This run uses the IHP SG13G2 PDK with a modified .lib file. The gates' delay, capacitance and power values were changed, so the results differ from those of the original IHP SG13G2. The other PDK files (.lef, .gds, wire RC) are unchanged.

==> src/rtl/noc_pkg.sv <==
// NoC link frame definitions shared by the transmit scheduler and its arbiter.
// Control frame = {1, code, 00, size}; data frame = {0, byte}.
package noc_pkg;

   typedef enum logic [2:0] {
      NOC_CODE_IDLE      = 3'b000,
      NOC_CODE_READ      = 3'b001,
      NOC_CODE_READ_RESP = 3'b010,
      NOC_CODE_WRITE     = 3'b011,
      NOC_CODE_WRITE_RESP= 3'b100,
      NOC_CODE_RSVD      = 3'b101,
      NOC_CODE_MSG       = 3'b110,
      NOC_CODE_END       = 3'b111
   } noc_code_e;

   typedef struct packed {
      logic       ctrl;
      noc_code_e  code;
      logic [1:0] rsvd;
      logic [2:0] size;
   } noc_frame_t;

   typedef enum logic [2:0] {
      ST_IDLE,
      ST_CMD,
      ST_SRC,
      ST_ADDR,
      ST_DATA,
      ST_END
   } tx_state_e;

   localparam noc_frame_t NOC_IDLE_FRAME = '{ctrl: 1'b1, code: NOC_CODE_IDLE, rsvd: 2'b00, size: 3'b000};
   localparam noc_frame_t NOC_END_FRAME  = '{ctrl: 1'b1, code: NOC_CODE_END,  rsvd: 2'b00, size: 3'b000};

   // Non-linear AddrLen encoding: the top codes skip to 7, 8 and 12 bytes.
   function automatic logic [3:0] noc_size_bytes(input logic [2:0] size);
      logic [3:0] n;
      case (size)
         3'd0:    n = 4'd1;
         3'd1:    n = 4'd2;
         3'd2:    n = 4'd3;
         3'd3:    n = 4'd4;
         3'd4:    n = 4'd5;
         3'd5:    n = 4'd7;
         3'd6:    n = 4'd8;
         default: n = 4'd12;
      endcase
      return n;
   endfunction

   function automatic noc_frame_t noc_ctrl_frame(input noc_code_e code, input logic [2:0] size);
      noc_frame_t f;
      f.ctrl = 1'b1;
      f.code = code;
      f.rsvd = 2'b00;
      f.size = size;
      return f;
   endfunction

   function automatic noc_frame_t noc_data_frame(input logic [7:0] b);
      return noc_frame_t'({1'b0, b});
   endfunction

endpackage

==> src/rtl/noc_rr_arb2.sv <==
// Two-way round-robin arbiter; combinational win while enabled, last winner registered.
// No backpressure of its own: requests are only considered when en is high.
module noc_rr_arb2
   import noc_pkg::*;
(
   input  logic clk,
   input  logic rst,
   input  logic en,
   input  logic rd_req,
   input  logic wr_req,
   output logic rd_win,
   output logic wr_win
);

   // Reset to "write served last" so the first tie goes to the read side.
   logic last_wr;

   assign rd_win = en && rd_req && (!wr_req || last_wr);
   assign wr_win = en && wr_req && (!rd_req || !last_wr);

   always_ff @(posedge clk or posedge rst) begin
      if (rst) begin
         last_wr <= 1'b1;
      end else if (rd_win) begin
         last_wr <= 1'b0;
      end else if (wr_win) begin
         last_wr <= 1'b1;
      end
   end

endmodule

==> src/rtl/noc_tx_scheduler.sv <==
// Serializes one read or write packet at a time onto the 9-bit NoC link; grant 1 cycle after request in IDLE.
// Link backpressure holds the current frame; a stalled write payload stalls the packet without idle fill.
module noc_tx_scheduler
   import noc_pkg::*;
#(
   parameter logic [7:0] SRC_ID = 8'h01,
   parameter int         ADDR_W = 8
) (
   input  logic              clk,
   input  logic              rst,
   input  logic              rd_req,
   input  logic [2:0]        rd_size,
   input  logic [ADDR_W-1:0] rd_addr,
   output logic              rd_grant,
   input  logic              wr_req,
   input  logic [2:0]        wr_size,
   input  logic [ADDR_W-1:0] wr_addr,
   output logic              wr_grant,
   input  logic [7:0]        wr_data,
   input  logic              wr_data_valid,
   output logic              wr_data_ready,
   output logic [8:0]        link_data,
   output logic              link_valid,
   input  logic              link_ready,
   output logic              busy
);

   tx_state_e         state;
   noc_frame_t        frame_q;
   logic              frame_vld;
   logic              is_wr;
   logic [2:0]        size_q;
   logic [ADDR_W-1:0] addr_q;
   logic [3:0]        byte_cnt;
   logic              rd_win;
   logic              wr_win;
   logic              xfer;
   logic [2:0]        sel_size;
   logic [ADDR_W-1:0] sel_addr;

   noc_rr_arb2 u_arb (
      .clk    (clk),
      .rst    (rst),
      .en     (state == ST_IDLE),
      .rd_req (rd_req),
      .wr_req (wr_req),
      .rd_win (rd_win),
      .wr_win (wr_win)
   );

   assign sel_size = wr_win ? wr_size : rd_size;
   assign sel_addr = wr_win ? wr_addr : rd_addr;
   assign busy     = (state != ST_IDLE);
   assign xfer     = link_valid && link_ready;

   // Header frames come from a register; payload bytes pass straight through
   // so a valid byte can go out in the same cycle it is offered.
   always_comb begin
      link_valid    = frame_vld;
      link_data     = frame_q;
      wr_data_ready = 1'b0;
      if (state == ST_DATA) begin
         link_valid    = wr_data_valid;
         link_data     = {1'b0, wr_data};
         wr_data_ready = wr_data_valid && link_ready;
      end
   end

   always_ff @(posedge clk or posedge rst) begin
      if (rst) begin
         state     <= ST_IDLE;
         frame_q   <= NOC_IDLE_FRAME;
         frame_vld <= 1'b0;
         is_wr     <= 1'b0;
         size_q    <= 3'd0;
         addr_q    <= '0;
         byte_cnt  <= 4'd0;
         rd_grant  <= 1'b0;
         wr_grant  <= 1'b0;
      end else begin
         rd_grant <= 1'b0;
         wr_grant <= 1'b0;
         case (state)
            ST_IDLE: begin
               if (rd_win || wr_win) begin
                  rd_grant  <= rd_win;
                  wr_grant  <= wr_win;
                  is_wr     <= wr_win;
                  size_q    <= sel_size;
                  addr_q    <= sel_addr;
                  frame_q   <= noc_ctrl_frame(wr_win ? NOC_CODE_WRITE : NOC_CODE_READ, sel_size);
                  frame_vld <= 1'b1;
                  state     <= ST_CMD;
               end
            end
            ST_CMD: begin
               if (xfer) begin
                  frame_q <= noc_data_frame(SRC_ID);
                  state   <= ST_SRC;
               end
            end
            ST_SRC: begin
               if (xfer) begin
                  frame_q <= noc_data_frame(8'(addr_q));
                  state   <= ST_ADDR;
               end
            end
            ST_ADDR: begin
               if (xfer) begin
                  if (is_wr) begin
                     byte_cnt  <= noc_size_bytes(size_q) - 4'd1;
                     frame_vld <= 1'b0;
                     state     <= ST_DATA;
                  end else begin
                     frame_q <= NOC_END_FRAME;
                     state   <= ST_END;
                  end
               end
            end
            ST_DATA: begin
               if (xfer) begin
                  if (byte_cnt == 4'd0) begin
                     frame_q   <= NOC_END_FRAME;
                     frame_vld <= 1'b1;
                     state     <= ST_END;
                  end else begin
                     byte_cnt <= byte_cnt - 4'd1;
                  end
               end
            end
            ST_END: begin
               if (xfer) begin
                  frame_q   <= NOC_IDLE_FRAME;
                  frame_vld <= 1'b0;
                  state     <= ST_IDLE;
               end
            end
            default: begin
               frame_q   <= NOC_IDLE_FRAME;
               frame_vld <= 1'b0;
               state     <= ST_IDLE;
            end
         endcase
      end
   end

endmodule
==> config.mk <==
export PLATFORM = ihp-sg13g2
export DESIGN_NAME = noc_tx_scheduler
export DESIGN_NICKNAME = d
export VERILOG_FILES = /design/src/rtl/noc_pkg.sv /design/src/rtl/noc_rr_arb2.sv /design/src/rtl/noc_tx_scheduler.sv
export SDC_FILE = /design/constraint.sdc
export NUM_CORES = 1
export LEC_CHECK = 0
export ABC_CLOCK_PERIOD_IN_PS = 1500
export CAP_MARGIN = 25
export CORE_MARGIN = 22
export CORE_UTILIZATION = 50
export CTS_BUF_LIST = sg13g2_buf_8
export CTS_CLUSTER_SIZE = 8
export DETAILED_ROUTE_END_ITERATION = 16
export DONT_BUFFER_PORTS = 1
export LIB_FILES = /design/modified/sg13g2_stdcell_typ_1p20V_25C.lib
export PLACE_DENSITY = 0.74
export SETUP_SLACK_MARGIN = 0.1
export SLEW_MARGIN = 5
export SYNTH_ARGS = -nofsm -noshare
export SYNTH_HDL_FRONTEND = slang
export SYNTH_HIERARCHICAL = 1
export SYNTH_SLANG_ARGS = --single-unit
==> constraint.sdc <==
create_clock -name clk -period 1.5 [get_ports clk]
set_input_delay 0.3 -clock clk [delete_from_list [all_inputs] [get_ports clk]]
set_output_delay 0.3 -clock clk [all_outputs]
set_load 0.05 [all_outputs]
==> ihp-sg13g2_excerpts/config.mk <==
# From ihp-sg13g2/config.mk (excerpt)
# The design's config.mk overrides what is set with ?=.
export DONT_USE_CELLS += \
sg13g2_lgcp_1 \
sg13g2_sighold \
sg13g2_slgcp_1 \
sg13g2_dfrbp_2
export MIN_ROUTING_LAYER    ?= Metal2
export MAX_ROUTING_LAYER    ?= Metal5
==> ihp-sg13g2_excerpts/tech.lef <==
# From ihp-sg13g2/lef/sg13g2_tech.lef (excerpt)
LAYER Metal2
  TYPE ROUTING ;
  DIRECTION VERTICAL ;
  PITCH 0.48 ;
  WIDTH 0.20 ;
END Metal2
LAYER Metal3
  TYPE ROUTING ;
  DIRECTION HORIZONTAL ;
  PITCH 0.42 ;
  WIDTH 0.20 ;
END Metal3
LAYER Metal4
  TYPE ROUTING ;
  DIRECTION VERTICAL ;
  PITCH 0.48 ;
  WIDTH 0.20 ;
END Metal4
LAYER Metal5
  TYPE ROUTING ;
  DIRECTION HORIZONTAL ;
  PITCH 0.42 ;
  WIDTH 0.20 ;
END Metal5
# From ihp-sg13g2/lef/sg13g2_stdcell.lef (excerpt)
SITE CoreSite
  CLASS CORE ;
  SIZE 0.48 BY 3.78 ;
END CoreSite
==> ihp-sg13g2_excerpts/setRC.tcl <==
# From ihp-sg13g2/setRC.tcl (excerpt)
# Resistance in kohm and capacitance in pF, per um of wire. Final timing uses extracted values instead.
set_layer_rc -layer Metal2 -resistance 2.53519E-03 -capacitance 1.69121E-04
set_layer_rc -layer Metal3 -resistance 1.54329E-03 -capacitance 1.82832E-04
set_layer_rc -layer Metal4 -resistance 6.31424E-04 -capacitance 1.66454E-04
set_layer_rc -layer Metal5 -resistance 6.84051E-04 -capacitance 8.57431E-05
set_wire_rc -signal -resistance 2.07259E-03 -capacitance 1.73072E-04
set_wire_rc -clock -resistance 2.48603E-03 -capacitance 1.44812E-04
==> ihp-sg13g2_excerpts/modified/cells.lib <==
/* Modified .lib (not the original IHP SG13G2 values) */
/* Excerpt of the modified library that the flow read. It holds, for a selection of cell families,
   the type with the most total area after synthesis (run 1). It also covers part of the worst setup
   path after synthesis (run 1). Delay tables are given for some arcs of that path, cut to the rows
   and columns near its slews and loads. Where several tables fit an arc's edges, the slowest sets
   its delay; tables that set no delay on this path are left out. The other tables are samples, cut
   to their first index points. Everything else is left out. */
/* /design/modified/sg13g2_stdcell_typ_1p20V_25C.lib (modified) */
library (sg13g2_stdcell_typ_1p20V_25C) {
  delay_model : table_lookup;
  capacitive_load_unit (1,pf);
  leakage_power_unit : "1pW";
  time_unit : "1ns";
  voltage_unit : "1V";
  nom_voltage : 1.2;
  power_lut_template (POWER_7x7ds1) {
    variable_1 : input_transition_time;
    variable_2 : total_output_net_capacitance;
  }
  lu_table_template (TIMING_DELAY_7x7ds1) {
    variable_1 : input_net_transition;
    variable_2 : total_output_net_capacitance;
  }
  power_lut_template (passive_POWER_7x1ds1) {
    variable_1 : input_transition_time;
  }
  cell (sg13g2_a21o_2) {
    area : 14.5152;
    pin (X) {
      direction : "output";
      function : "((A1*A2)+B1)";
      max_capacitance : 0.6;
      timing () {
        related_pin : "B1";
        timing_sense : positive_unate;
        timing_type : combinational;
        when : "(A1 * !A2)";
        cell_rise (TIMING_DELAY_7x7ds1) {
          index_1 ("0.0186, 0.0966");
          index_2 ("0.001, 0.0468, 0.078");
          values ( \
            "0.0565092, 0.128512, 0.172518", \
            "0.0938988, 0.167726, 0.211658" \
          );
        }
      }
    }
    pin (A1) {
      direction : "input";
      capacitance : 0.00324658;
    }
    pin (A2) {
      direction : "input";
      capacitance : 0.00323947;
    }
    pin (B1) {
      direction : "input";
      capacitance : 0.00307835;
    }
  }
  cell (sg13g2_a21oi_1) {
    area : 9.072;
    cell_leakage_power : 77.8444;
    pin (Y) {
      direction : "output";
      function : "!((A1*A2)+B1)";
      max_capacitance : 0.3;
    }
    pin (A1) {
      direction : "input";
      capacitance : 0.00337559;
    }
    pin (A2) {
      direction : "input";
      capacitance : 0.00341543;
    }
    pin (B1) {
      direction : "input";
      capacitance : 0.00322368;
    }
  }
  cell (sg13g2_and2_1) {
    area : 9.072;
    cell_leakage_power : 136.234;
    pin (X) {
      direction : "output";
      function : "(A*B)";
      max_capacitance : 0.3;
      timing () {
        related_pin : "B";
        timing_sense : positive_unate;
        timing_type : combinational;
        cell_rise (TIMING_DELAY_7x7ds1) {
          index_1 ("0.0966, 0.174");
          index_2 ("0.001, 0.0234, 0.039");
          values ( \
            "0.0854969, 0.143988, 0.18065", \
            "0.103202, 0.1627, 0.19941" \
          );
        }
      }
    }
    pin (A) {
      direction : "input";
      capacitance : 0.00213575;
    }
    pin (B) {
      direction : "input";
      capacitance : 0.00213034;
    }
  }
  cell (sg13g2_buf_4) {
    area : 14.5152;
    cell_leakage_power : 178.798;
    pin (X) {
      direction : "output";
      function : "A";
      max_capacitance : 1.2;
    }
    pin (A) {
      direction : "input";
      capacitance : 0.00318385;
    }
  }
  cell (sg13g2_buf_8) {
    area : 23.5872;
    pin (X) {
      direction : "output";
      function : "A";
      max_capacitance : 2.4;
      timing () {
        related_pin : "A";
        timing_sense : positive_unate;
        timing_type : combinational;
        cell_fall (TIMING_DELAY_7x7ds1) {
          index_1 ("0.0186, 0.0966");
          index_2 ("0.001, 0.1872, 0.312");
          values ( \
            "0.0403461, 0.0822938, 0.105153", \
            "0.0641267, 0.106849, 0.129747" \
          );
        }
      }
    }
    pin (A) {
      direction : "input";
      capacitance : 0.00736657;
    }
  }
  cell (sg13g2_dfrbpq_1) {
    area : 48.9888;
    cell_leakage_power : 321.625;
    pin (Q) {
      direction : "output";
      function : "IQ";
      max_capacitance : 0.3;
      timing () {
        related_pin : "CLK";
        timing_sense : non_unate;
        timing_type : rising_edge;
        cell_fall (TIMING_DELAY_7x7ds1) {
          index_1 ("0.0186, 0.0966");
          index_2 ("0.001, 0.0234");
          values ( \
            "0.157371, 0.2133", \
            "0.195732, 0.25179" \
          );
        }
      }
    }
    pin (CLK) {
      direction : "input";
      capacitance : 0.00218805;
      internal_power () {
        rise_power (passive_POWER_7x1ds1) {
          index_1 ("0.0186, 0.0966");
          values ( \
            "0.0169016, 0.0163106" \
          );
        }
      }
    }
    pin (D) {
      direction : "input";
      capacitance : 0.0011215;
    }
    pin (RESET_B) {
      direction : "input";
      capacitance : 0.00401846;
    }
    ff (IQ,IQN) {
      clear : "RESET_B'";
      clocked_on : "CLK";
      next_state : "D";
    }
  }
  cell (sg13g2_inv_1) {
    area : 5.4432;
    cell_leakage_power : 37.1719;
    pin (Y) {
      direction : "output";
      function : "!(A)";
      max_capacitance : 0.3;
      timing () {
        related_pin : "A";
        timing_sense : negative_unate;
        timing_type : combinational;
        cell_rise (TIMING_DELAY_7x7ds1) {
          index_1 ("0.0186, 0.0966, 0.174");
          index_2 ("0.001, 0.0234");
          values ( \
            "0.0203591, 0.0840479", \
            "0.0394351, 0.126105", \
            "0.0489647, 0.15942" \
          );
        }
      }
    }
    pin (A) {
      direction : "input";
      capacitance : 0.00232263;
    }
  }
  cell (sg13g2_mux2_1) {
    area : 18.144;
    cell_leakage_power : 194.608;
    pin (X) {
      direction : "output";
      function : "(!S*A0)+(S*A1)";
      max_capacitance : 0.3;
      timing () {
        related_pin : "S";
        timing_sense : negative_unate;
        timing_type : combinational;
        when : "(A0 * !A1)";
        cell_rise (TIMING_DELAY_7x7ds1) {
          index_1 ("0.0186, 0.0966");
          index_2 ("0.001, 0.0234");
          values ( \
            "0.128274, 0.205132", \
            "0.165238, 0.242212" \
          );
        }
      }
      internal_power () {
        related_pin : "S";
        rise_power (POWER_7x7ds1) {
          index_1 ("0.0186, 0.0966");
          index_2 ("0.001, 0.0234, 0.039");
          values ( \
            "0.0126167, 0.0131457, 0.013184", \
            "0.0124897, 0.012992, 0.0130731" \
          );
        }
      }
    }
    pin (A0) {
      direction : "input";
      capacitance : 0.00228005;
    }
    pin (A1) {
      direction : "input";
      capacitance : 0.00236538;
    }
    pin (S) {
      direction : "input";
      capacitance : 0.00414125;
    }
  }
  cell (sg13g2_nand2_1) {
    area : 7.2576;
    cell_leakage_power : 56.0595;
    pin (Y) {
      direction : "output";
      function : "!(A*B)";
      max_capacitance : 0.3;
    }
    pin (A) {
      direction : "input";
      capacitance : 0.00285707;
    }
    pin (B) {
      direction : "input";
      capacitance : 0.00294834;
    }
  }
  cell (sg13g2_nand3_1) {
    area : 9.072;
    pin (Y) {
      direction : "output";
      function : "!(A*B*C)";
      max_capacitance : 0.3;
      timing () {
        related_pin : "C";
        timing_sense : negative_unate;
        timing_type : combinational;
        cell_fall (TIMING_DELAY_7x7ds1) {
          index_1 ("0.0186, 0.0966, 0.174");
          index_2 ("0.001, 0.0234");
          values ( \
            "0.0342907, 0.115508", \
            "0.0497357, 0.134258", \
            "0.0599334, 0.15011" \
          );
        }
      }
    }
    pin (A) {
      direction : "input";
      capacitance : 0.00285097;
    }
    pin (B) {
      direction : "input";
      capacitance : 0.0029794;
    }
    pin (C) {
      direction : "input";
      capacitance : 0.00294938;
    }
  }
  cell (sg13g2_nor2_2) {
    area : 10.8864;
    pin (Y) {
      direction : "output";
      function : "!(A+B)";
      max_capacitance : 0.3;
      timing () {
        related_pin : "B";
        timing_sense : negative_unate;
        timing_type : combinational;
        cell_rise (TIMING_DELAY_7x7ds1) {
          index_1 ("0.0186, 0.0966, 0.174");
          index_2 ("0.0234, 0.039");
          values ( \
            "0.0993172, 0.144975", \
            "0.133242, 0.179925", \
            "0.161613, 0.212425" \
          );
        }
      }
    }
    pin (A) {
      direction : "input";
      capacitance : 0.00475872;
    }
    pin (B) {
      direction : "input";
      capacitance : 0.00459554;
    }
  }
  cell (sg13g2_nor2b_1) {
    area : 9.072;
    cell_leakage_power : 92.4832;
    pin (Y) {
      direction : "output";
      function : "!(A+!B_N)";
      max_capacitance : 0.3;
    }
    pin (A) {
      direction : "input";
      capacitance : 0.00239725;
    }
    pin (B_N) {
      direction : "input";
      capacitance : 0.00185806;
    }
  }
  cell (sg13g2_o21ai_1) {
    area : 9.072;
    cell_leakage_power : 83.5824;
    pin (Y) {
      direction : "output";
      function : "!((A1+A2)*B1)";
      max_capacitance : 0.3;
      timing () {
        related_pin : "A2";
        timing_sense : negative_unate;
        timing_type : combinational;
        cell_rise (TIMING_DELAY_7x7ds1) {
          index_1 ("0.0186, 0.0966, 0.174");
          index_2 ("0.001, 0.0234");
          values ( \
            "0.046787, 0.173091", \
            "0.0703179, 0.201594", \
            "0.0868336, 0.229436" \
          );
        }
      }
      internal_power () {
        related_pin : "B1";
        rise_power (POWER_7x7ds1) {
          index_1 ("0.0186, 0.0966, 0.174");
          index_2 ("0.001, 0.0234, 0.039");
          values ( \
            "0.00296896, 0.00386929, 0.00385593", \
            "0.00270009, 0.00345551, 0.00352383", \
            "0.00296003, 0.00320192, 0.00344096" \
          );
        }
      }
    }
    pin (A1) {
      direction : "input";
      capacitance : 0.00286582;
    }
    pin (A2) {
      direction : "input";
      capacitance : 0.00283951;
    }
    pin (B1) {
      direction : "input";
      capacitance : 0.00272819;
    }
  }
  cell (sg13g2_or2_1) {
    area : 9.072;
    cell_leakage_power : 63.1923;
    pin (X) {
      direction : "output";
      function : "(A+B)";
      max_capacitance : 0.3;
      timing () {
        related_pin : "B";
        timing_sense : positive_unate;
        timing_type : combinational;
        cell_fall (TIMING_DELAY_7x7ds1) {
          index_1 ("0.0186, 0.0966");
          index_2 ("0.001, 0.0234, 0.039");
          values ( \
            "0.0885968, 0.155319, 0.192251", \
            "0.121516, 0.18913, 0.226396" \
          );
        }
      }
    }
    pin (A) {
      direction : "input";
      capacitance : 0.00190094;
    }
    pin (B) {
      direction : "input";
      capacitance : 0.00176878;
    }
  }
  cell (sg13g2_xnor2_1) {
    area : 14.5152;
    cell_leakage_power : 126.599;
    pin (Y) {
      direction : "output";
      function : "!(A^B)";
      max_capacitance : 0.3;
      timing () {
        related_pin : "A";
        timing_sense : non_unate;
        timing_type : combinational;
        cell_rise (TIMING_DELAY_7x7ds1) {
          index_1 ("0.0186, 0.0966");
          index_2 ("0.001, 0.0234, 0.039");
          values ( \
            "0.0364454, 0.124898, 0.185152", \
            "0.0548983, 0.146451, 0.206949" \
          );
        }
      }
    }
    pin (A) {
      direction : "input";
      capacitance : 0.00590288;
    }
    pin (B) {
      direction : "input";
      capacitance : 0.00534273;
    }
  }
}
Results with the modified .lib:
# The excerpt's cells in the synthesized netlist (run 1)

Instances and area:

| cell type        | number | area of all instances (um2) |
|---|---|---|
| dfrbpq_1         | 32     | 1,567.6 |
| mux2_1           | 21     | 381.0 |
| o21ai_1          | 28     | 254.0 |
| a21oi_1          | 20     | 181.4 |
| nand2_1          | 22     | 159.7 |
| nor2b_1          | 11     | 99.8 |
| and2_1           | 10     | 90.7 |
| nand3_1          | 8      | 72.6 |
| inv_1            | 12     | 65.3 |
| buf_4            | 4      | 58.1 |
| buf_8            | 2      | 47.2 |
| xnor2_1          | 2      | 29.0 |
| or2_1            | 2      | 18.1 |
| a21o_2           | 1      | 14.5 |
| nor2_2           | 1      | 10.9 |
| other types (13) | 41     | 415.4 |
| all cells        | 217    | 3,465.4 |

# Slew, load and delay along the worst setup path after synthesis (run 1)

No wires, ideal clock.

Path type: register to register
Launch clock arrival: 0.0000 ns

Arc by arc:

| cell type | timing arc | edges        | input slew (ns) | fanout | load (pF) | arc delay (ns) | output arrival (ns) |
|---|---|---|---|---|---|---|---|
| dfrbpq_1  | CLK to Q   | rise to fall | 0.0000          | 6      | 0.0142    | 0.1810         | 0.1810 |
| or2_1     | B to X     | fall to fall | 0.0532          | 4      | 0.0113    | 0.1341         | 0.3152 |
| nor2_2    | B to Y     | fall to rise | 0.0539          | 11     | 0.0321    | 0.1405         | 0.4557 |
| and2_1    | B to X     | rise to rise | 0.1504          | 2      | 0.0056    | 0.1100         | 0.5656 |
| and2_1    | A to X     | rise to rise | 0.0331          | 5      | 0.0153    | 0.0976         | 0.6632 |
| nor2_1    | A to Y     | rise to fall | 0.0622          | 4      | 0.0104    | 0.0663         | 0.7296 |
| o21ai_1   | A2 to Y    | fall to rise | 0.0503          | 1      | 0.0031    | 0.0686         | 0.7981 |
| a21o_2    | B1 to X    | rise to rise | 0.0577          | 4      | 0.0116    | 0.0922         | 0.8903 |
| nand3_1   | C to Y     | rise to fall | 0.0432          | 1      | 0.0072    | 0.0621         | 0.9524 |
| buf_8     | A to X     | fall to fall | 0.0515          | 9      | 0.0369    | 0.0585         | 1.0109 |
| mux2_1    | S to X     | fall to rise | 0.0194          | 1      | 0.0011    | 0.1290         | 1.1399 |

Data arrival time: 1.1399 ns
Data required time: 1.3793 ns
Slack: 0.2394 ns

Results with the modified .lib:
==> impl_metrics.csv, run 1 <==
group,metric,value,unit
floorplanning,taps,0,
route,vias,1562,
worst_setup_path,critPathKind,"reg -> reg",
cts,clkLatencyLatePin,0.10,ns
global_routing,grt_antenna_before_repair,0,
global_routing,top_usage_layer,"Metal2",
route,drc,0,
floorplanning,die_x,127,um
flow_run,drv_cap,0,
synthesis,synth-seq-cells,32,
synthesis,postSynthNetCount,253,
pwr,power_density,703,nW/um^2
synthesis,ys_warn_count,4,
global_routing,grt-ovfl-total,0,
worst_setup_path,crit_fanout,4,
route,drtIter0Drc,102,
cts,cts_htree_levels,3,
cells_and_area,layout_commonest_cell,"dfrbpq_1",
pwr,worst_ir_drop_vdd,3200,uV
sta,worst_slack,0.205,ns
cts,cts_buffers,9,
cts,clock_path_buffers,2,
run_status,status,"completed",
worst_setup_path,setup.worst_path.start_class,"register",
global_routing,metal4_usage,0,%
worst_setup_path,slowest_delay,0.20,ns
placed_design,gp_congestion,0.525,
worst_setup_path,required,1.47,ns
cells_and_area,diodes,0,
route,drt-pass1-iter-count,4,
floorplanning,core_area,6590,um^2
route,detail-route-antenna-nets,0,
cells_and_area,fin_nets,282,
global_routing,grtUsagemetal3,9.62,%
synthesis,syn_inst,217,
synthesis,synth_area,3470,um^2
sta,final_hold_viol_count,0,
sta,rsz0062_at_grt,"yes",
sta,skew,0.00104,ns
floorplanning,start_util,52.6,%
cells_and_area,multi_input_area,1690,um^2
sta,tightestPinTransition,0.253,ns
worst_setup_path,worstPathCellList,"or2_1, nor2_2, and2_1, and2_1, buf_1, mux2_1, a22oi_1, inv_1, mux2_1",
worst_setup_path,cp-end-kind,"register",
cells_and_area,drive_above_1_share,6.15,%
sta,maxSlewViolCount,0,
sta,max_freq,0.772,GHz
sta,post-route-min-period,1.30,ns
synthesis,synth_cell_types,28,
floorplanning,die_height,127,um
cts,clk_pin_slew_worst_paths,0.01,ns
cells_and_area,syn_to_final_growth,8.32,%
worst_setup_path,path_buf_inv,2,
global_routing,grt_max_degree,9,
synthesis,yosysSeqAreaShare,45.2,%
cts,cts_tree,"done",
worst_setup_path,path_delay_family,"simple AND/OR/NAND/NOR gates",
synthesis,dominantRegCellSynth,"dfrbpq_1",
sta,maxSlewHeadroom,89.9,%
sta,finalSetupViolations,0,
placed_design,hpwl,5.24,mm
cts,cts_root_buf,"buf_8",
sta,drv_fanout,0,
cells_and_area,n_fill_cell,353,
floorplanning,row_count,21,
global_routing,grt_pass1_wl,9.85,mm
sta,final.setup.tns,0,ns
worst_setup_path,cp_slowest_cell,"mux2_1",
worst_setup_path,arrival,1.27,ns
floorplanning,io_pins,50,
cells_and_area,final-instance-count-excl-fill,244,
global_routing,grt_pass1_vias,1557,
global_routing,grtUsagemetal2,13.9,%
pwr,total_power,2.64,mW
worst_hold_path,hold_class,"reg -> reg",
pwr,p_leak,119,nW
cts,cts.hold.buffers_added,0,
cts,cts_sinks,32,
placed_design,pre_cts_slack,0.135,ns
route,vias_per_cell,6.40,
route,wl_per_cell,27.0,um
sta,fin_crit_sh,86.3,%
global_routing,grtUsageTotal,5.75,%
cells_and_area,layout_common_cells,"dfrbpq_1, buf_1, o21ai_1",
placed_design,io_buffers,0,
cells_and_area,regArea,1570,um^2
synthesis,avgSynthCellArea,16.0,um^2
placed_design,placed_cells,233,
route,routed_wl,6.58,mm
floorplanning,die-area,16200,um^2
cell families after synthesis:
group,share of synthesized area [%]
flip-flops,45.2
XOR/XNOR,0.838
AND/OR/NAND/NOR,19.8
AO/OA/AOI/OAI,16.9
multiplexers,11.0
buffers and inverters,6.23
synthesized netlist by cell type (all sizes together), types with 2 or more instances:
master | count | area, um^2
nand3 | 8 | 72.6
buf | 12 | 151
a21o | 8 | 103
a22oi | 3 | 32.5
mux2 | 21 | 381
nand4 | 2 | 21.8
nor2 | 10 | 76.2
and3 | 2 | 25.4
or2 | 2 | 18.1
and2 | 10 | 90.7
o21ai | 28 | 254
nor3 | 3 | 27.2
inv | 12 | 65.3
dfrbpq | 32 | 1570
nand2b | 5 | 45.4
nand2 | 22 | 160
a21oi | 20 | 181
xnor2 | 2 | 29.0
nor2b | 11 | 99.8
layer usage:
metal,routed length (um),vias to the layer above
Metal1,-,826
Metal2,3180,699
Metal3,3140,37
Metal4,259,0
Metal5,0,-
per-stage QoR:
step | area [um^2] | hold WS (ns) | util [%]
after floorplan | 3470 | 0.237 | -
after global placement | 3520 | 0.245 | 53.4
after detailed placement | 3520 | 0.249 | 53.4
after CTS | 3730 | 0.253 | 56.6
after global routing | 3750 | 0.267 | 57.0
final | 3750 | 0.250 | 57.0
flip-flops by register name, indices dropped and copies added (netlist names), 3 cells and up:
name	flops
state	3
byte_cnt	4
frame_q	9
size_q	3
addr_q	8
report_power, final:
part / internal [mW] / switching, mW / total, mW
Combinational: 0.0128 / 0.0171 / 0.0299
Clock: 0.656 / 0.201 / 0.857
Sequential: 1.75 / 0.000924 / 1.75
area by class of cell:
class	instances	share of cell area (%)
clock buffer	9	5.65
sequential	32	41.8
multi-input combinational	161	45.0
inverter	12	1.74
timing repair buffer	30	5.85
worst paths after layout:
check                      cells after the start             startpoint                         to  slack [ns]
max                                            9   state[0]$_DFFE_PP0P_     frame_q[2]$_DFFE_PP0P_        0.20
min                                            2  addr_q[6]$_DFFE_PP0P_      addr_q[6]$_DFFE_PP0P_        0.25
max reg2reg                                    9   state[0]$_DFFE_PP0P_     frame_q[2]$_DFFE_PP0P_        0.20
min reg2reg                                    2  addr_q[6]$_DFFE_PP0P_      addr_q[6]$_DFFE_PP0P_        0.25
max in group asynchronous                      3                    rst      addr_q[3]$_DFFE_PP0P_        0.78
min in group asynchronous                      1                    rst  u_arb/last_wr$_DFFE_PP1P_        0.33
worst reg2reg max path: stages, from the launching register on:
cell      delay (ns)
dfrbpq_1        0.18
or2_1           0.15
nor2_2          0.09
and2_1          0.10
and2_1          0.08
buf_1           0.07
mux2_1          0.20
a22oi_1         0.12
inv_1           0.05
mux2_1          0.12
repair_timing:
action,in CTS,in global routing
setup buffers,0,2
endpoints found under the hold margin,0,0
gates resized for setup,0,2
endpoints found under the setup margin,0,10
Note: power is estimated with default switching activity, not from simulation.
==> run 2: changes to the inputs <==
Settings changed: ABC_CLOCK_PERIOD_IN_PS 1500 to 1400, CORE_UTILIZATION 50 to 40, PLACE_DENSITY 0.74 to 0.63.
Clock period 1.5 ns to 1.4 ns, I/O delays scaled along.
Results with the modified .lib:
==> run 2 against run 1 <==
Die area is 16% higher. Largest power group unchanged. Largest cell class unchanged. Critical path depth grew 2. Sequential share of layout area fell by 0.16 points. Utilization fell by 12 points. Worst hold slack improved by 0.0027 ns. Final cell count grew 0.82%. Design area increased by 0.39%. Register-to-register slack got worse by 0.03 ns. Maximum frequency up 5.6%. Clock-buffer cell count unchanged.
==> impl_metrics.csv, run 2 (same netlist as run 1, synthesis figures left out) <==
group,metric,value,unit
floorplanning,taps,0,
placed_design,hpwl,5.27,mm
cells_and_area,top_regs,"frame_q x9, addr_q x8, byte_cnt x4",
sta,finalSetupViolations,0,
floorplanning,core_area,8400,um^2
floorplanning,die-area,18800,um^2
cells_and_area,final-instance-count-excl-fill,246,
cells_and_area,layout_commonest_cell,"dfrbpq_1",
cells_and_area,layout_common_cells,"dfrbpq_1, buf_1, o21ai_1",
sta,skew,0.00201,ns
floorplanning,row_count,24,
global_routing,grt-ovfl-total,0,
cts,cts_sinks,32,
sta,drv_fanout,0,
worst_setup_path,path_buf_inv,2,
sta,final.setup.tns,0,ns
worst_setup_path,cpMostUsedCell,"and2_1",
cts,cts_root_buf,"buf_8",
route,vias,1533,
route,wl_metal4,142,um
worst_setup_path,slowest_delay,0.17,ns
cells_and_area,largest_register,"frame_q",
route,drc,0,
worst_hold_path,hold_class,"reg -> reg",
floorplanning,die_x,137,um
worst_setup_path,required,1.38,ns
worst_setup_path,worstPathCellList,"or2_1, nor2_2, and2_1, and2_1, nor2_1, o21ai_1, a21o_2, nand3_1, buf_2, buf_1, mux2_1",
route,detail-route-antenna-nets,0,
sta,post-route-min-period,1.23,ns
worst_setup_path,r2r-end,"frame_q[6]$_DFFE_PP0P_",
cells_and_area,largest_reg_flops,9,
worst_setup_path,reg2reg_from,"state[1]$_DFFE_PP0P_",
sta,tightestPinTransition,0.256,ns
worst_hold_path,worstHoldEndpoint,"addr_q[3]$_DFFE_PP0P_",
floorplanning,io_pins,50,
cts,cts_buffers,9,
cts,clock_path_buffers,2,
route,vias_per_cell,6.23,
worst_setup_path,crit_fanout,4,
pwr,p_leak,183,nW
sta,final_hold_viol_count,0,
sta,worst_slack,0.173,ns
worst_setup_path,ff2ff_path_depth,11,
global_routing,grt_pass1_wl,9.78,mm
worst_setup_path,reg2reg_slack,0.17,ns
route,routed_wl,6.42,mm
cells_and_area,syn_to_final_growth,8.74,%
route,drt-pass1-iter-count,4,
sta,fin_crit_sh,87.6,%
placed_design,pre_cts_slack,0.116,ns
pwr,total_power,2.82,mW
cells_and_area,post-route-util,44.8,%
worst_hold_path,hold_depth,2,
cts,clk_pin_slew_worst_paths,0.01,ns
worst_setup_path,arrival,1.20,ns
global_routing,grt_pass1_vias,1543,
cells_and_area,drive_above_1_share,6.91,%
cts,cts_htree_levels,3,
floorplanning,start_util,41.2,%
sta,rsz0062_at_grt,"no",
route,wl_per_cell,26.1,um
global_routing,grt_antenna_before_repair,0,
pwr,worst_ir_drop_vdd,6720,uV
sta,maxSlewViolCount,0,
global_routing,grt_max_degree,9,
placed_design,placed_cells,234,
run_status,status,"completed",
placed_design,io_buffers,0,
global_routing,grtUsageTotal,4.76,%
cells_and_area,diodes,0,
worst_setup_path,setup.worst_path.start_class,"register",
sta,maxSlewHeadroom,89.8,%
floorplanning,die_height,137,um
cts,clkLatencyLatePin,0.10,ns
route,wl_metal2,3.16,mm
worst_hold_path,min-delay-start,"addr_q[3]$_DFFE_PP0P_",
sta,max_freq,0.815,GHz
flow_run,drv_cap,0,
pwr,power_density,748,nW/um^2
route,metal3_length,3.12,mm
worst_setup_path,critPathKind,"reg -> reg",
worst_setup_path,cp-end-kind,"register",
cells_and_area,fin_nets,284,
worst_setup_path,cp_slowest_cell,"dfrbpq_1",
cts,cts_tree,"done",
worst_setup_path,path_delay_family,"simple AND/OR/NAND/NOR gates",
placed_design,gp_congestion,0.524,
route,highest_layer,"Metal4",
route,drtIter0Drc,65,
## run 2: cell types whose count changed in the layout (fill, tap and decap cells not counted), sizes merged
| cell | change |
|---|---|
| buf | +2 |
## run 2: power by group
group          switching, mW  internal [mW]
clock network          0.208          0.702
logic                 0.0174         0.0142
registers           0.000958           1.88
total                  0.227           2.59
## run 2: worst register-to-register path, delay by kind of cell (launching register included)
family | cells | stage delay, ns
buffers and inverters | 2 | 0.12
AO/OA/AOI/OAI | 2 | 0.21
multiplexers | 1 | 0.13
AND/OR/NAND/NOR | 6 | 0.47
flip-flops | 1 | 0.17
## run 2: metrics by stage
| stage | hold WS, ns | instance area [um^2] |
|---|---|---|
| after global placement | 0.246 | 3530 |
| after global routing | 0.265 | 3770 |
| final | 0.253 | 3770 |
| after detailed placement | 0.253 | 3530 |
| after CTS | 0.257 | 3740 |
| after floorplan | 0.237 | 3470 |
## run 2: cell type report
class,instances,area (um^2)
Multi-Input combinational cell,161,1680
Sequential cell,32,1570
Timing Repair Buffer,32,238
Clock buffer,9,212
Inverter,12,67.1
Fill cell,505,4640
## run 2: worst max-delay path by stage
stage	start	end	slack, ns	cells past startpoint
2_1_floorplan	state[1]$_DFFE_PP0P_	frame_q[8]$_DFFE_PP1P_	0.14	10
3_5_place_dp	state[1]$_DFFE_PP0P_	frame_q[5]$_DFFE_PP0P_	0.12	10
6_report	state[1]$_DFFE_PP0P_	frame_q[6]$_DFFE_PP0P_	0.17	11
3_3_place_gp	state[1]$_DFFE_PP0P_	frame_q[5]$_DFFE_PP0P_	0.14	10
5_1_grt	state[1]$_DFFE_PP0P_	frame_q[1]$_DFFE_PP0P_	0.10	9
4_1_cts	state[1]$_DFFE_PP0P_	frame_q[6]$_DFFE_PP0P_	0.11	10
## run 2: routing by layer
layer | global-route usage (%) | up-vias
Metal1 | - | 835
Metal2 | 10.9 | 674
Metal3 | 8.40 | 24
Metal4 | 0 | 0
Metal5 | 0 | -
## run 2: repair_timing
| action | in CTS | in global routing |
|---|---|---|
| setup buffers | 0 | 3 |
| endpoints found under the hold margin | 0 | 0 |
| resized for setup | 0 | 3 |
| endpoints found under the setup margin | 0 | 13 |
| hold buffers | 0 | 0 |
==> run 3: changes to the inputs <==
==> constraint.sdc (replaced) <==
create_clock -name clk -period 1.4 [get_ports clk]
set_input_delay 0.07 -clock clk [delete_from_list [all_inputs] [get_ports clk]]
set_output_delay 0.07 -clock clk [all_outputs]
set_load 0.05 [all_outputs]
Results with the modified .lib:
==> run 3 against run 2 <==
Register-to-register slack improved by 0.06 ns. Combinational power up 2%. Sequential power about the same. Sequential share of layout area up 0.49 points. Clock power is 1% higher. Maximum frequency rose by 4.9%. Total power rose by 0.45%. Non-clock buffer count decreased by 5. Critical path depth decreased by 2.
==> impl_metrics.csv, run 3 (same netlist as run 1, synthesis figures left out) <==
group,metric,value,unit
cts,clock_path_buffers,2,
sta,skew,0.00153,ns
cells_and_area,layout_commonest_cell,"dfrbpq_1",
global_routing,grt_max_degree,9,
route,routed_wl,6.58,mm
worst_setup_path,cp_slowest_cell,"mux2_1",
sta,maxSlewHeadroom,89.9,%
worst_hold_path,hold_class,"in -> async",
worst_setup_path,reg2reg_slack,0.23,ns
floorplanning,die_height,137,um
floorplanning,row_count,24,
route,detail-route-antenna-nets,0,
cells_and_area,layout_common_cells,"dfrbpq_1, o21ai_1, buf_1",
cts,clkLatencyLatePin,0.10,ns
sta,drv_fanout,0,
run_status,status,"completed",
cts,cts_sinks,32,
floorplanning,core_area,8400,um^2
route,metal3_length,3.27,mm
placed_design,hpwl,5.36,mm
cells_and_area,largest_register,"frame_q",
cts,cts_htree_levels,3,
placed_design,gp_congestion,0.527,
worst_setup_path,setup.worst_path.start_class,"register",
worst_setup_path,cp-end-kind,"register",
sta,fin_crit_sh,83.5,%
floorplanning,die_x,137,um
worst_setup_path,slowest_delay,0.20,ns
cts,cts_tree,"done",
worst_setup_path,reg2reg_from,"state[1]$_DFFE_PP0P_",
sta,rsz0062_at_grt,"no",
worst_setup_path,r2r-end,"frame_q[1]$_DFFE_PP0P_",
cells_and_area,diodes,0,
route,drtIter0Drc,75,
flow_run,drv_cap,0,
floorplanning,die-area,18800,um^2
cts,clk_pin_slew_worst_paths,0.02,ns
worst_setup_path,path_delay_family,"simple AND/OR/NAND/NOR gates",
route,wl_metal4,152,um
cts,cts_buffers,9,
cells_and_area,final-instance-count-excl-fill,241,
pwr,power_density,760,nW/um^2
sta,maxSlewViolCount,0,
worst_setup_path,arrival,1.14,ns
sta,final.setup.tns,0,ns
worst_setup_path,critPathKind,"reg -> reg",
global_routing,grtUsageTotal,4.98,%
floorplanning,start_util,41.2,%
worst_setup_path,required,1.37,ns
cells_and_area,syn_to_final_growth,7.49,%
sta,tightestPinTransition,0.253,ns
global_routing,grt_antenna_before_repair,0,
sta,final_hold_viol_count,0,
worst_setup_path,path_buf_inv,2,
cells_and_area,largest_reg_flops,9,
cells_and_area,fin_nets,279,
sta,max_freq,0.855,GHz
global_routing,grt-ovfl-total,0,
global_routing,grt_pass1_vias,1614,
route,drc,0,
placed_design,io_buffers,0,
worst_setup_path,worstPathCellList,"or2_1, nor2_2, and2_1, and2_1, buf_2, mux2_1, a22oi_1, inv_1, mux2_1",
pwr,worst_ir_drop_vdd,4520,uV
pwr,p_leak,183,nW
route,drt-pass1-iter-count,4,
floorplanning,io_pins,50,
global_routing,grt_pass1_wl,10.2,mm
route,vias,1553,
worst_setup_path,ff2ff_path_depth,9,
worst_setup_path,path_depth,9,
cells_and_area,top_regs,"frame_q x9, addr_q x8, byte_cnt x4",
cells_and_area,drive_above_1_share,5.39,%
cts,cts_root_buf,"buf_8",
sta,finalSetupViolations,0,
worst_setup_path,crit_fanout,8,
sta,post-route-min-period,1.17,ns
route,vias_per_cell,6.44,
floorplanning,taps,0,
route,wl_per_cell,27.3,um
placed_design,placed_cells,229,
route,wl_metal2,3.16,mm
-- run 3: power breakdown --
group / internal [mW] / switching (mW)
Sequential: 1.88 / 0.000922
Combinational: 0.0142 / 0.0180
Clock: 0.702 / 0.220
Total: 2.59 / 0.239
-- run 3: area by class of cell --
class / instances / area [um^2]
Multi-Input combinational cell: 161 / 1680
Fill cell: 515 / 4680
Inverter: 12 / 65.3
Timing Repair Buffer: 27 / 198
Clock buffer: 9 / 212
Sequential cell: 32 / 1570
-- run 3: worst max path at each step --
stage	startpoint	to	slack [ns]
after CTS	state[0]$_DFFE_PP0P_	frame_q[2]$_DFFE_PP0P_	0.14
after global routing	state[1]$_DFFE_PP0P_	frame_q[2]$_DFFE_PP0P_	0.14
after floorplan	state[1]$_DFFE_PP0P_	frame_q[8]$_DFFE_PP1P_	0.14
after detailed placement	state[0]$_DFFE_PP0P_	frame_q[2]$_DFFE_PP0P_	0.14
after global placement	state[0]$_DFFE_PP0P_	frame_q[2]$_DFFE_PP0P_	0.21
final	state[1]$_DFFE_PP0P_	frame_q[1]$_DFFE_PP0P_	0.23
-- run 3: metal layers --
| metal | up-vias | global-route usage, % | part of all wire [%] |
|---|---|---|---|
| Metal5 | - | 0 | 0 |
| Metal4 | 0 | 0 | 2.3 |
| Metal3 | 26 | 8.85 | 50 |
| Metal2 | 704 | 11.3 | 48 |
| Metal1 | 823 | - | - |
-- run 3: repair_timing --
item	in CTS	in global routing
setup buffers	0	3
resized for setup	0	1
hold buffers	0	0
endpoints found under the setup margin	0	9
endpoints found under the hold margin	0	0
-- run 3: worst register-to-register path: stages, from the launching register on --
cell and delay (ns):
dfrbpq_1 0.17, or2_1 0.12, nor2_2 0.08, and2_1 0.09, and2_1 0.07, buf_2 0.08
mux2_1 0.20, a22oi_1 0.09, inv_1 0.04, mux2_1 0.11
-- run 3: stage by stage --
| stage | util (%) | instance area, um^2 | power [mW] | worst slack, ns | hold WS (ns) |
|---|---|---|---|---|---|
| after floorplan | - | 3470 | 1.91 | 0.139 | 0.191 |
| after global placement | 41.5 | 3490 | 1.92 | 0.206 | 0.202 |
| after detailed placement | 41.5 | 3490 | 1.92 | 0.137 | 0.203 |
| after CTS | 44.0 | 3700 | 2.84 | 0.140 | 0.0986 |
| after global routing | 44.3 | 3720 | 2.89 | 0.137 | 0.0969 |
| final | 44.3 | 3720 | 2.83 | 0.230 | 0.101 |
